<file path="src/rtl/vga_arbiter_pkg.sv">
// Shared definitions for the VGA arbiter: client flag encoding, default data
// width and the response-side beat classification.
package vga_arbiter_pkg;

    localparam logic VGA_ARB_FLAG_DISP = 1'b0;
    localparam logic VGA_ARB_FLAG_BUS  = 1'b1;
    localparam int   VGA_ARB_DW        = 32;

    typedef enum logic [1:0] {
        BEAT_IDLE,
        BEAT_ORPHAN,
        BEAT_STALE,
        BEAT_ROUTE
    } beat_class_e;

    // A flush on the beat cycle makes the head tag stale even if it still reads valid.
    function automatic beat_class_e classify_beat(input logic mem_valid,
                                                  input logic q_empty,
                                                  input logic q_valid,
                                                  input logic flush);
        beat_class_e cls;
        if (!mem_valid)
            cls = BEAT_IDLE;
        else if (q_empty)
            cls = BEAT_ORPHAN;
        else if (!q_valid || flush)
            cls = BEAT_STALE;
        else
            cls = BEAT_ROUTE;
        return cls;
    endfunction

endpackage

</file>
<file path="src/rtl/vga_arbiter_response_slot.sv">
// One-entry output slot for a read-data client: holds a beat until the
// client is no longer busy. Free when empty or being drained this cycle.
module vga_arbiter_response_slot #(
    parameter int DW = 32
) (
    input  logic          iCLOCK,
    input  logic          inRESET,
    input  logic          sync_reset,
    input  logic          flush,
    input  logic          load,
    input  logic [DW-1:0] load_data,
    input  logic          busy,
    output logic          valid,
    output logic [DW-1:0] data,
    output logic          free
);

    assign free = !valid || !busy;

    // NOTE: sequential state uses non-blocking assignments so every flop samples pre-edge values.
    always_ff @(posedge iCLOCK or negedge inRESET) begin
        if (!inRESET)
            valid <= 1'b0;
        else if (sync_reset || flush)
            valid <= 1'b0;
        else if (load)
            valid <= 1'b1;
        else if (!busy)
            valid <= 1'b0;
    end

    // NOTE: the data register is deliberately not reset; valid alone qualifies it.
    always_ff @(posedge iCLOCK) begin
        if (load)
            data <= load_data;
    end

endmodule

</file>
<file path="src/rtl/vga_arbiter_response_router.sv">
// Read side of the arbiter's tag matching queue: pops one tag per SDRAM
// read beat and steers the beat to the display or CPU bus slot.
module vga_arbiter_response_router
    import vga_arbiter_pkg::*;
#(
    parameter int DW = VGA_ARB_DW,
    parameter int FN = 1,
    parameter int CW = 8
) (
    input  logic          iCLOCK,
    input  logic          inRESET,
    input  logic          iRESET_SYNC,
    input  logic          iFLASH,
    output logic          oQ_RD_REQ,
    input  logic          iQ_RD_VALID,
    input  logic [FN-1:0] iQ_RD_FLAG,
    input  logic          iQ_RD_EMPTY,
    input  logic          iMEM_VALID,
    input  logic [DW-1:0] iMEM_DATA,
    output logic          oMEM_BUSY,
    output logic          oDISP_VALID,
    output logic [DW-1:0] oDISP_DATA,
    input  logic          iDISP_BUSY,
    output logic          oBUS_VALID,
    output logic [DW-1:0] oBUS_DATA,
    input  logic          iBUS_BUSY,
    output logic          oERR_ORPHAN,
    output logic [CW-1:0] oDISCARD_CNT
);

    beat_class_e beat_class;
    logic        target;
    logic        target_free;
    logic        disp_free;
    logic        bus_free;
    logic        active;
    logic        accept;
    logic        load_disp;
    logic        load_bus;

    assign target = iQ_RD_FLAG[0];
    assign active = inRESET && !iRESET_SYNC;

    // NOTE: every signal written in always_comb gets a default first, so no latch can be inferred.
    always_comb begin
        beat_class  = classify_beat(iMEM_VALID, iQ_RD_EMPTY, iQ_RD_VALID, iFLASH);
        target_free = disp_free;
        if (target == VGA_ARB_FLAG_BUS)
            target_free = bus_free;
    end

    // Only a routable beat can stall; stale and orphan beats are always swallowed.
    assign oMEM_BUSY = (beat_class == BEAT_ROUTE) && !target_free;
    assign accept    = active && iMEM_VALID && !oMEM_BUSY;
    assign oQ_RD_REQ = accept && !iQ_RD_EMPTY;
    assign load_disp = accept && (beat_class == BEAT_ROUTE) && (target == VGA_ARB_FLAG_DISP);
    assign load_bus  = accept && (beat_class == BEAT_ROUTE) && (target == VGA_ARB_FLAG_BUS);

    vga_arbiter_response_slot #(.DW(DW)) u_disp_slot (
        .iCLOCK     (iCLOCK),
        .inRESET    (inRESET),
        .sync_reset (iRESET_SYNC),
        .flush      (iFLASH),
        .load       (load_disp),
        .load_data  (iMEM_DATA),
        .busy       (iDISP_BUSY),
        .valid      (oDISP_VALID),
        .data       (oDISP_DATA),
        .free       (disp_free)
    );

    vga_arbiter_response_slot #(.DW(DW)) u_bus_slot (
        .iCLOCK     (iCLOCK),
        .inRESET    (inRESET),
        .sync_reset (iRESET_SYNC),
        .flush      (iFLASH),
        .load       (load_bus),
        .load_data  (iMEM_DATA),
        .busy       (iBUS_BUSY),
        .valid      (oBUS_VALID),
        .data       (oBUS_DATA),
        .free       (bus_free)
    );

    always_ff @(posedge iCLOCK or negedge inRESET) begin
        if (!inRESET) begin
            oERR_ORPHAN  <= 1'b0;
            oDISCARD_CNT <= '0;
        end else if (iRESET_SYNC) begin
            oERR_ORPHAN  <= 1'b0;
            oDISCARD_CNT <= '0;
        end else begin
            if (beat_class == BEAT_ORPHAN)
                oERR_ORPHAN <= 1'b1;
            if (accept && (beat_class == BEAT_STALE) && (oDISCARD_CNT != '1))
                oDISCARD_CNT <= oDISCARD_CNT + CW'(1);
        end
    end

endmodule

</file>
<file path="config.mk">
export PLATFORM = ihp-sg13g2
export DESIGN_NAME = vga_arbiter_response_router
export DESIGN_NICKNAME = d
export VERILOG_FILES = /design/src/rtl/vga_arbiter_pkg.sv /design/src/rtl/vga_arbiter_response_slot.sv /design/src/rtl/vga_arbiter_response_router.sv
export SDC_FILE = /design/constraint.sdc
export NUM_CORES = 1
export LEC_CHECK = 0
export ABC_AREA = 1
export BUFFER_PORTS_ARGS = -buffer_cell sg13g2_buf_2
export CAP_MARGIN = 40
export CORE_AREA = 35 35 149 152
export CTS_CLUSTER_DIAMETER = 80
export DETAILED_ROUTE_END_ITERATION = 8
export DIE_AREA = 0 0 184 187
export HOLD_SLACK_MARGIN = 0.03
export PLACE_DENSITY = 0.76
export SYNTH_ARGS = -nofsm -noshare
export SYNTH_HDL_FRONTEND = slang
export SYNTH_SLANG_ARGS = --single-unit
</file>
<file path="constraint.sdc">
create_clock -name iCLOCK -period 1.1 [get_ports iCLOCK]
set_input_delay 0.11 -clock iCLOCK [delete_from_list [all_inputs] [get_ports iCLOCK]]
set_output_delay 0.11 -clock iCLOCK [all_outputs]
set_load 0.005 [all_outputs]
</file>
==> Implementation_results.wiki, run 1 <==
{| class="wikitable"
! Metric !! Value
|-
| Status || finished, violations left
|-
| Failing checks || fanout limit, setup timing
|-
| Worst slew pin tran || 0.212 ns
|-
| Number of unique standard cell types used by synthesis || 19
|-
| End-of-flow core utilization || 69.8%
|-
| Max-fanout violation count || 1
|-
| Cell area after layout || 9000 um2
|-
| Metal3 wire length || 7150 um
|-
| Sequential cell area || 3680 um2
|-
| Metal4 capacity usage during global routing || 0%
|-
| Post-detailed-routing wire length || 15300 um
|-
| Leading cell type by number of instances after synthesis || nand2_1
|-
| Maximum level of the CTS H-tree || 4
|-
| Remaining max-slew budget at the tightest pin || 91.6%
|-
| Power density over the cells || 703 nW/um2
|-
| Number of synthesized register bits || 75
|-
| Most heavily used metal layer in global routing || Metal2
|-
| Cell count after placement || 534
|-
| CP endpoint kind || output pin
|-
| Filler-free cell count of the finished design || 604
|-
| Number of DRC violations after detailed-routing iteration 0 || 149
|-
| Number of iterations in the first detailed-routing pass || 4
|-
| Worst endpoint required time || 0.99 ns
|-
| Cells traversed along the worst timing path || nand3_1 -> nand2_1 -> nand2_2 -> nand2b_1 -> buf_2 -> nor2_2 -> buf_2
|-
| Average wire per standard cell || 25.4 um
|-
| Width of the chip || 184 um
|-
| Initial Utilization || 45.3%
|-
| Cells taking the most area after synthesis || dfrbpq_1 63%, nand2_1 11%, o21ai_1 10%, buf_8 4.4%, inv_1 4.0%
|-
| GRT Resource Usage Total || 5.77%
|-
| Setup TNS || -0.0725 ns
|-
| Buffers and inverters on the worst path || 2
|-
| Most common cell on crit path || buf_2
|-
| Library cell contributing the largest single delay on the critical path || dfrbpq_2
|-
| Type of the most critical hold path || input pin to flop
|-
| Number of hold-slack violations in the final timing report || 0
|-
| Ranking of synthesized cells by instance count || 85 x nand2_1, 75 x dfrbpq_1, 66 x o21ai_1
|-
| Number of setup violations in the final report || 3
|-
| Area after DPL || 7620 um2
|-
| Cell accounting for the most synthesized area || dfrbpq_1
|-
| Maximum ir drop on the vdd rail || 11.6 mV
|-
| Row count || 30
|-
| Worst setup margin || -0.0488 ns
|-
| Kind of launch point of the worst setup path || flop
|-
| Insertion delay of the later-clocked pin in the worst-skew pair || 0.33 ns
|-
| Worst slack on hold paths || 0.0811 ns
|-
| Area of the multi-input gates || 1640 um2
|-
| CTS Buffer Depth || 2
|-
| Top cell family by delay on the critical path || simple AND/OR/NAND/NOR gates
|-
| Mean area per synthesized cell || 17.7 um2
|-
| CTS buffer count || 17
|-
| Initial antenna violation count || 0
|-
| Detailed Place HPWL || 11900 um
|-
| IO Pins || 119
|-
| Number of violations of the max-capacitance limit || 0
|-
| Worst reg2reg setup slack || -0.02 ns
|-
| Grt ovf || 0
|-
| Metal3 track demand over resource in global routing || 9.79%
|-
| Core box area || 12900 um2
|-
| Metal4 wirelength from detailed routing || 243 um
|-
| Ys Warns || 1
|-
| Port bufs || 118
|-
| Shortest period the worst path allows || 1.15 ns
|-
| First-pass GRT wire length || 21800 um
|-
| Post-route clock period utilization || 104%
|-
| F_max || 870 MHz
|-
| Final Max Slew Viols || 0
|-
| Metal2 layer usage reported by global route || 13.7%
|-
| Routability cong. || 0.572
|-
| Inserted tap cell count || 0
|-
| Clock tree from TritonCTS || built
|-
| Total number of vias || 2922
|-
| Unrepaired setup endpoints after global routing || true
|-
| Final #Nets || 643
|-
| Vias in the first global route || 3025
|-
| Number of sinks on the clock net || 75
|-
| Gate count of the mapped netlist || 329
|-
| Sequential fraction of the synthesis area || 62.9%
|-
| Antenna diode count || 0
|-
| Root buffer selected by CTS || buf_4
|-
| Fill cells || 607
|-
| Share of the synthesized area in the top cell type || 62.9%
|-
| Remaining routing DRC violations || 0
|-
| Metal2 wire length || 7940 um
|-
| Critical Setup Path Class || flop to output pin
|-
| Die Y-Extent || 187 um
|-
| Clock-pin transition on the worst setup and hold timing paths || 0.03 ns
|-
| Clk_skew || 0.00271 ns
|-
| Detail-routed via count per cell || 4.84
|-
| Share of cells above drive strength 1 || 30.0%
|-
| Top FF cell, synth || dfrbpq_1
|-
| Arrival time at the worst endpoint || 1.04 ns
|-
| Leakage Power || 316 nW
|-
| CP max stage delay || 0.20 ns
|-
| Die Area || 34400 um2
|-
| Area Growth Syn to Fin || 54.2%
|-
| Max Fanout on Critical Path || 3
|-
| Maximum number of pins on one net before global-route repair || 17
|-
| Post-route antenna net violation count || 0
|-
| Synthesized area || 5840 um2
|}
## layout make-up
cell class,count,area share [%]
Multi-Input combinational cell,193,18.2
Clock buffer,17,4.35
Tie cell,64,5.16
Timing Repair Buffer,206,28.5
Sequential cell,75,40.8
Clock inverter,5,0.302
Inverter,44,2.68
## logic make-up (layout without fill, tap and decap cells)
group | after synthesis | after routing | synth area share [%]
AO/OA/AOI/OAI | 69 | 69 | 10.7
flip-flops | 75 | 75 | 62.9
buffers and inverters | 60 | 272 | 9.54
AND/OR/NAND/NOR | 124 | 124 | 16.7
other | 1 | 64 | 0.124
## routing by layer
layer,vias to the layer above,share of wire [%]
Metal2,1287,52
Metal1,1592,-
Metal3,43,47
Metal5,-,0
Metal4,0,1.6
## state kept, by name, summed over array words and instances (netlist names)
name               cells
u_disp_slot.data      32
oDISCARD_CNT           8
u_bus_slot.data       32
u_disp_slot.valid      1
u_bus_slot.valid       1
oERR_ORPHAN            1
## per-stage QoR
step / setup WS, ns / power, mW
finish: -0.0488 / 6.33
global route: -0.118 / 6.54
CTS: -0.0207 / 6.37
detailed placement: -0.0308 / 4.47
global placement: 0.0336 / 4.45
floorplan: 0.0890 / 4.18
## where the power goes
part	total, mW	switching, mW	internal, mW
clock	1.81	0.702	1.11
combinational	0.506	0.236	0.270
sequential	4.01	0.0653	3.95
total	6.33	1.00	5.32
## what timing repair did
item / 4_1_cts / 5_1_grt
setup endpoints to repair: 7 / 63
hold buffers: 36 / 0
pin swaps: 1 / 10
gates resized for setup: 3 / 32
setup buffers: 1 / 11
endpoints found under the hold margin: 67 / 0
## worst register-to-register path, delay by kind of cell (launching register included)
family          cells  stage delay [ns]
flops               1             0.20
simple gates        6             0.46
buf+inv             2             0.23
compound gates      1             0.10
## cell usage in the layout (no fill, tap or decap), types with 3 or more instances in the layout
cell type      netlist  routed
nand2_2              4      14
nor3_1               7       7
dlygate4sd3_1        0      36
nor2_1              10       9
nand3_1             11      11
buf_2                3     120
a21oi_1              3       3
o21ai_1             66      66
nand2_1             85      75
buf_1                0      26
buf_8               11      34
inv_1               43      48
buf_16               0       6
tiehi                1      64
dfrbpq_1            75      73
## path summary, 6_finish.rpt
kind,start,end,cells past startpoint
max reg2reg,u_disp_slot.valid,u_disp_slot.data[8],9
max in group asynchronous,inRESET,oDISCARD_CNT[2],3
min,iQ_RD_EMPTY,oERR_ORPHAN,4
max,u_disp_slot.valid,oQ_RD_REQ,7
min reg2reg,u_bus_slot.data[1],u_bus_slot.data[1],2
min in group asynchronous,inRESET,oDISCARD_CNT[7],2
(Power assumes the default switching activity.)
==> inputs of run 2 (changes only) <==
clock period = 0.95 ns   (was 1.1 ns; I/O delays follow)
==> Implementation_results.wiki, run 2 (synthesis results as in run 1) <==
{| class="wikitable"
! Metric !! Value
|-
| Status || finished, violations left (unchanged)
|-
| Failing checks || fanout limit, setup timing (unchanged)
|-
| Psw || 1.23 mW (was 1.00 mW)
|-
| Max Fanout on Critical Path || 2 (was 3)
|-
| R2r worst-path depth || 10 (was 9)
|-
| Filler-free cell count of the finished design || 629 (was 604)
|-
| Combinational Power Share || 8.0% (about the same)
|-
| Worst endpoint required time || 0.85 ns (was 0.99 ns)
|-
| Detail-routed via count per cell || 4.75 (was 4.84)
|-
| Cell count after placement || 550 (was 534)
|-
| Clock power share || 30.2% (was 28.6%)
|-
| Die Y-Extent || 187 um (unchanged)
|-
| Maximum ir drop on the vdd rail || 11.6 mV (about the same)
|-
| CTS Buffer Depth || 2 (unchanged)
|-
| Library cell contributing the largest single delay on the critical path || dfrbpq_1 (was dfrbpq_2)
|-
| Commonest non-fill, non-tap cell in the layout || buf_2 (unchanged)
|-
| Post-route clock period utilization || 120%
|-
| Power density over the cells || 798 nW/um2 (was 703 nW/um2)
|-
| Vias in the first global route || 3150 (was 3025)
|-
| First-pass GRT wire length || 22900 um (was 21800 um)
|-
| Part of the power in registers || 61.7% (was 63.4%)
|-
| Remaining routing DRC violations || 0 (unchanged)
|-
| Post-detailed-routing wire length || 16100 um (was 15300 um)
|-
| Final Max Slew Viols || 0 (unchanged)
|-
| Cells traversed along the worst timing path || nand3_1 -> nand2_2 -> nand2_2 -> nand2b_1 -> buf_1 -> buf_2 -> nor2_2 -> buf_2 (was nand3_1 -> nand2_1 -> nand2_2 -> nand2b_1 -> buf_2 -> nor2_2 -> buf_2)
|-
| Post-route antenna net violation count || 0 (unchanged)
|-
| Worst slack on hold paths || 0.0813 ns (was 0.0811 ns)
|-
| Arrival time at the worst endpoint || 1.04 ns (about the same)
|-
| Port bufs || 118 (unchanged)
|-
| Shortest period the worst path allows || 1.14 ns
|-
| Detailed Place HPWL || 11900 um (about the same)
|-
| Average wire per standard cell || 25.6 um (was 25.4 um)
|-
| Unrepaired setup endpoints after global routing || true (unchanged)
|-
| Worst reg2reg setup slack || -0.18 ns (was -0.02 ns)
|-
| Worst setup margin || -0.188 ns (was -0.0488 ns)
|-
| Number of hold-slack violations in the final timing report || 0 (unchanged)
|-
| Area Growth Syn to Fin || 61.6% (was 54.2%)
|-
| Insertion delay of the later-clocked pin in the worst-skew pair || 0.33 ns (about the same)
|-
| Final #Nets || 658 (was 643)
|-
| Kind of launch point of the worst setup path || flop (unchanged)
|-
| Switching part of the total power || 16.4% (was 15.9%)
|-
| Row count || 30 (unchanged)
|-
| Crit path capture || oQ_RD_REQ (unchanged)
|-
| End-of-flow core utilization || 73.1% (was 69.8%)
|-
| Die Area || 34400 um2 (unchanged)
|-
| Root buffer selected by CTS || buf_4 (unchanged)
|-
| Total number of vias || 2987 (was 2922)
|-
| Critical Setup Path Class || flop to output pin (unchanged)
|-
| Fill cells || 557 (was 607)
|-
| Largest registers || u_bus_slot.data: 32 flops, u_disp_slot.data: 32 flops, oDISCARD_CNT: 8 flops (unchanged)
|-
| Number of sinks on the clock net || 75 (unchanged)
|-
| IO Pins || 119 (unchanged)
|-
| Internal power summed over all cells || 6.29 mW (was 5.32 mW)
|-
| Type of the most critical hold path || input pin to flop (unchanged)
|-
| Crit Reg-Reg Endpoint || u_disp_slot.data[18] (was u_disp_slot.data[8])
|-
| Maximum level of the CTS H-tree || 4 (unchanged)
|-
| Clock-pin transition on the worst setup and hold timing paths || 0.03 ns (about the same)
|-
| Initial antenna violation count || 0 (unchanged)
|-
| Number of violations of the max-capacitance limit || 0 (unchanged)
|-
| Width of the chip || 184 um (unchanged)
|-
| Number of iterations in the first detailed-routing pass || 4 (unchanged)
|-
| Initial Utilization || 45.3% (unchanged)
|-
| Grt ovf || 0 (unchanged)
|-
| Core box area || 12900 um2 (unchanged)
|-
| Clock tree from TritonCTS || built (unchanged)
|-
| F_max || 879 MHz
|-
| Top library cells by usage in the layout, fill and taps aside || 124 x buf_2, 72 x dfrbpq_1, 67 x nand2_1 (was 120 x buf_2, 75 x nand2_1, 73 x dfrbpq_1)
|-
| CTS buffer count || 17 (unchanged)
|-
| Number of DRC violations after detailed-routing iteration 0 || 113 (was 149)
|-
| Startpoint of the worst setup timing path || u_disp_slot.valid (unchanged)
|-
| Maximum number of pins on one net before global-route repair || 17 (unchanged)
|-
| Leakage Power || 301 nW (was 316 nW)
|-
| Remaining max-slew budget at the tightest pin || 91.9% (was 91.6%)
|-
| Inserted tap cell count || 0 (unchanged)
|-
| GRT Resource Usage Total || 6.14% (was 5.77%)
|-
| Max-fanout violation count || 1 (unchanged)
|-
| Startpoint of the most critical register-to-register path || u_disp_slot.valid (unchanged)
|-
| Antenna diode count || 0 (unchanged)
|-
| CP endpoint kind || output pin (unchanged)
|-
| Number of setup violations in the final report || 75 (was 3)
|-
| Share of cells above drive strength 1 || 31.8% (was 30.0%)
|-
| Clk_skew || 0.00281 ns (was 0.00271 ns)
|-
| CP max stage delay || 0.18 ns (was 0.20 ns)
|-
| Routability cong. || 0.573 (was 0.572)
|-
| Worst slew pin tran || 0.203 ns (was 0.212 ns)
|}
-- run 2: cell count changes in the layout (fill, tap and decap cells not counted), sizes merged --
cell and change:
buf +25
-- run 2: timing repair --
action                     4_1_cts  5_1_grt
hold endpoints to repair        67        0
gates resized for setup         43       25
setup buffers                   15        7
hold buffers                    36        0
setup endpoints to repair       75       76
pin swaps                       13       13
-- run 2: per-layer routing --
metal	up-vias	wire length, um	global-route usage (%)
Metal1	1630	-	-
Metal4	2	175	0
Metal5	-	9	0
Metal2	1321	8830	15.4
Metal3	34	7060	9.81
-- run 2: metrics by stage --
| stage | setup TNS, ns | area (um2) | power (mW) | setup slack (ns) |
|---|---|---|---|---|
| 2_1_floorplan | -0.366 | 6300 | 4.84 | -0.0600 |
| 4_1_cts | -10.10 | 9220 | 7.57 | -0.190 |
| 3_5_place_dp | -10.60 | 7670 | 5.17 | -0.312 |
| 3_3_place_gp | -5.30 | 7660 | 5.15 | -0.120 |
| 6_report | -9.58 | 9430 | 7.52 | -0.188 |
| 5_1_grt | -15.61 | 9430 | 7.78 | -0.285 |
-- run 2: area by class of cell --
class / count / area [um2] / share of cell area [%]
Clock inverter: 5 / 27.2 / 0.289
Timing Repair Buffer: 221 / 2880 / 30.5
Tie cell: 64 / 464 / 4.92
Sequential cell: 75 / 3680 / 39.0
Inverter: 44 / 241 / 2.56
Clock buffer: 27 / 464 / 4.92
Multi-Input combinational cell: 193 / 1680 / 17.8
-- run 2: critical path: cells and delay by family, from the launching register on --
family | cells | cell delay, ns
and+or+nand+nor | 5 | 0.30
buffers and inverters | 3 | 0.23
DFF | 1 | 0.18
-- run 2: worst min path at each step --
| stage | slack, ns | depth (start not counted) | to | from |
|---|---|---|---|---|
| 6_report | 0.08 | 5 | u_bus_slot.valid | iFLASH |
| 5_1_grt | 0.08 | 5 | oDISCARD_CNT[0] | iRESET_SYNC |
| 4_1_cts | 0.06 | 3 | oDISCARD_CNT[7] | iRESET_SYNC |
| 3_5_place_dp | 0.28 | 2 | u_disp_slot.data[14] | u_disp_slot.data[14] |
| 3_3_place_gp | 0.27 | 2 | oERR_ORPHAN | oERR_ORPHAN |
| 2_1_floorplan | 0.19 | 0 | oDISCARD_CNT[3] | inRESET |
-- run 2: power groups by stage --
stage	clock (mW)	sequential (mW)	combinational, mW
final	2.28	4.65	0.603
after global routing	2.44	4.66	0.678
after CTS	2.33	4.64	0.596
after detailed placement	0	4.68	0.490
after global placement	0	4.68	0.476
after floorplan	0	4.68	0.166
==> inputs of run 3 (changes only) <==
CORE_AREA = 35 35 143 146   (was 35 35 149 152)
DIE_AREA = 0 0 178 181   (was 0 0 184 187)
PLACE_DENSITY = 0.8   (was 0.76)
clock period = 1.3 ns   (was 0.95 ns; I/O delays follow)
==> Implementation_results.wiki, run 3 (synthesis results as in run 1) <==
{| class="wikitable"
! Metric !! Value
|-
| Metal4 capacity usage during global routing || 0% (unchanged)
|-
| Insertion delay of the later-clocked pin in the worst-skew pair || 0.33 ns (about the same)
|-
| Number of hold-slack violations in the final timing report || 0 (unchanged)
|-
| Detail-routed via count per cell || 4.88 (was 4.75)
|-
| Top cell family by delay on the critical path || buffers and inverters (was simple AND/OR/NAND/NOR gates)
|-
| Average wire per standard cell || 25.4 um (was 25.6 um)
|-
| Grt ovf || 0 (unchanged)
|-
| Status || finished, violations left (unchanged)
|-
| CP max stage delay || 0.35 ns (was 0.18 ns)
|-
| Clock tree from TritonCTS || built (unchanged)
|-
| Detailed Place HPWL || 11600 um (was 11900 um)
|-
| IO Pins || 119 (unchanged)
|-
| Remaining routing DRC violations || 0 (unchanged)
|-
| Cell count after placement || 519 (was 550)
|-
| Commonest non-fill, non-tap cell in the layout || buf_2 (unchanged)
|-
| Metal3 wire length || 6660 um (was 7060 um)
|-
| Die Area || 32200 um2 (was 34400 um2)
|-
| Post-detailed-routing wire length || 14800 um (was 16100 um)
|-
| CTS Buffer Depth || 2 (unchanged)
|-
| Shortest period the worst path allows || 1.23 ns
|-
| Failing checks || fanout limit (was fanout limit, setup timing)
|-
| Library cell contributing the largest single delay on the critical path || dlygate4sd3_1 (was dfrbpq_1)
|-
| Inserted tap cell count || 0 (unchanged)
|-
| Maximum level of the CTS H-tree || 4 (unchanged)
|-
| Die Y-Extent || 181 um (was 187 um)
|-
| Most common cell on crit path || nand2_1
|-
| GRT Resource Usage Total || 6.10% (was 6.14%)
|-
| Number of DRC violations after detailed-routing iteration 0 || 114 (was 113)
|-
| Post-route antenna net violation count || 0 (unchanged)
|-
| Unrepaired setup endpoints after global routing || false (was true)
|-
| CP endpoint kind || flop (was output pin)
|-
| Routability cong. || 0.568 (was 0.573)
|-
| Share of cells above drive strength 1 || 27.3% (was 31.8%)
|-
| Antenna diode count || 0 (unchanged)
|-
| Metal4 wirelength from detailed routing || 101 um (was 175 um)
|-
| Max-fanout violation count || 1 (unchanged)
|-
| Setup TNS || 0 ns (was -9.58 ns)
|-
| Clock-pin transition on the worst setup and hold timing paths || 0.03 ns (about the same)
|-
| Final #Nets || 621 (was 658)
|-
| Worst slew pin tran || 0.239 ns (was 0.203 ns)
|-
| Number of sinks on the clock net || 75 (unchanged)
|-
| Power density over the cells || 639 nW/um2 (was 798 nW/um2)
|-
| Total number of vias || 2840 (was 2987)
|-
| Largest registers || u_bus_slot.data: 32 flops, u_disp_slot.data: 32 flops, oDISCARD_CNT: 8 flops (unchanged)
|-
| Buffers and inverters on the worst path || 4 (was 3)
|-
| Most heavily used metal layer in global routing || Metal2 (unchanged)
|-
| Total design power || 5.35 mW (was 7.52 mW)
|-
| Worst endpoint required time || 1.49 ns (was 0.85 ns)
|-
| Top library cells by usage in the layout, fill and taps aside || 129 x buf_2, 85 x nand2_1, 75 x dfrbpq_1 (was 124 x buf_2, 72 x dfrbpq_1, 67 x nand2_1)
|-
| Dpl ws || 0.00963 ns (was -0.312 ns)
|-
| Worst setup margin || 0.0727 ns (was -0.188 ns)
|-
| Maximum number of pins on one net before global-route repair || 17 (unchanged)
|-
| Cells traversed along the worst timing path || dlygate4sd3_1 -> buf_2 -> nand2_1 -> nor3_2 -> nand2_1 -> nand2b_2 -> nor2b_2 -> nand2_2 -> buf_2 -> buf_1 -> nand2_1 -> o21ai_1 (was nand3_1 -> nand2_2 -> nand2_2 -> nand2b_1 -> buf_1 -> buf_2 -> nor2_2 -> buf_2)
|-
| Initial Utilization || 51.3% (was 45.3%)
|-
| Root buffer selected by CTS || buf_4 (unchanged)
|-
| F_max || 815 MHz
|-
| Maximum ir drop on the vdd rail || 7.60 mV (was 11.6 mV)
|-
| Port bufs || 118 (unchanged)
|-
| Vias in the first global route || 2938 (was 3150)
|-
| Arrival time at the worst endpoint || 1.42 ns (was 1.04 ns)
|-
| Metal3 track demand over resource in global routing || 9.90% (was 9.81%)
|-
| Width of the chip || 178 um (was 184 um)
|-
| Metal2 layer usage reported by global route || 15.0% (was 15.4%)
|-
| Post-route clock period utilization || 94.4%
|-
| First-pass GRT wire length || 21500 um (was 22900 um)
|-
| Filler-free cell count of the finished design || 582 (was 629)
|-
| Kind of launch point of the worst setup path || input pin (was flop)
|-
| Number of iterations in the first detailed-routing pass || 4 (unchanged)
|-
| Number of setup violations in the final report || 0 (was 75)
|-
| Final Max Slew Viols || 0 (unchanged)
|-
| CTS buffer count || 17 (unchanged)
|-
| Initial antenna violation count || 0 (unchanged)
|-
| Metal2 wire length || 8050 um (was 8830 um)
|-
| Max Fanout on Critical Path || 8 (was 2)
|-
| Leakage Power || 248 nW (was 301 nW)
|-
| Type of the most critical hold path || input pin to flop (unchanged)
|-
| Remaining max-slew budget at the tightest pin || 90.5% (was 91.9%)
|-
| Clk_skew || 0.00294 ns (was 0.00281 ns)
|-
| Core box area || 11400 um2 (was 12900 um2)
|-
| Worst reg2reg setup slack || 0.12 ns (was -0.18 ns)
|-
| Row count || 28 (was 30)
|-
| Number of violations of the max-capacitance limit || 0 (unchanged)
|-
| Critical Setup Path Class || input pin to flop (was flop to output pin)
|-
| Area Growth Syn to Fin || 43.4% (was 61.6%)
|-
| End-of-flow core utilization || 73.6% (was 73.1%)
|}
[run 3: changes by cell type in the layout (fill, tap and decap cells not counted), sizes merged]
cell and change:
buf -49, dlygate4sd3 +2
[run 3: routing by layer]
layer	vias up	share of wire (%)
Metal4	0	0.68
Metal5	-	0
Metal3	36	45
Metal1	1539	-
Metal2	1265	54
[run 3: worst min-delay path, cell delays in order]
cell and delay (ns):
buf_2 0.06, inv_1 0.04, nand2_1 0.06, o21ai_1 0.06
[run 3: cell type report]
type,count,area (um2)
flip-flops and latches,75,3670
multi-input cells,193,1610
inverters,44,241
clock inverters,5,27.2
clock buffers,17,392
repair buffers,184,1960
tie cells,64,464
fillers,513,3010
[run 3: timing repair]
item,CTS,global route
setup endpoints to repair,0,31
endpoints found under the hold margin,71,0
resized for setup,0,4
hold buffers,38,0
setup buffers,0,3
[run 3: through the flow]
| stage | instance area, um2 | hold slack (ns) |
|---|---|---|
| 2_1_floorplan | 6300 | 0.227 |
| 3_3_place_gp | 7290 | 0.276 |
| 3_5_place_dp | 7290 | 0.280 |
| 4_1_cts | 8330 | 0.0415 |
| 5_1_grt | 8370 | 0.0619 |
| 6_report | 8370 | 0.0670 |
[run 3: report_power, final]
part,internal (mW),total [mW],switching (mW)
Clock,0.937,1.54,0.602
Combinational,0.223,0.419,0.196
Sequential,3.34,3.39,0.0565
Total,4.50,5.35,0.854
[run 3: worst paths after layout]
check                                      from                    to  depth (start not counted)
min in group asynchronous               inRESET           oERR_ORPHAN                          2
max in group asynchronous               inRESET       oDISCARD_CNT[4]                          3
min reg2reg                u_disp_slot.data[11]  u_disp_slot.data[11]                          2
min                                      iFLASH      u_bus_slot.valid                          4
max                                  iMEM_VALID   u_disp_slot.data[2]                         12
max reg2reg                     oDISCARD_CNT[0]       oDISCARD_CNT[1]                          7
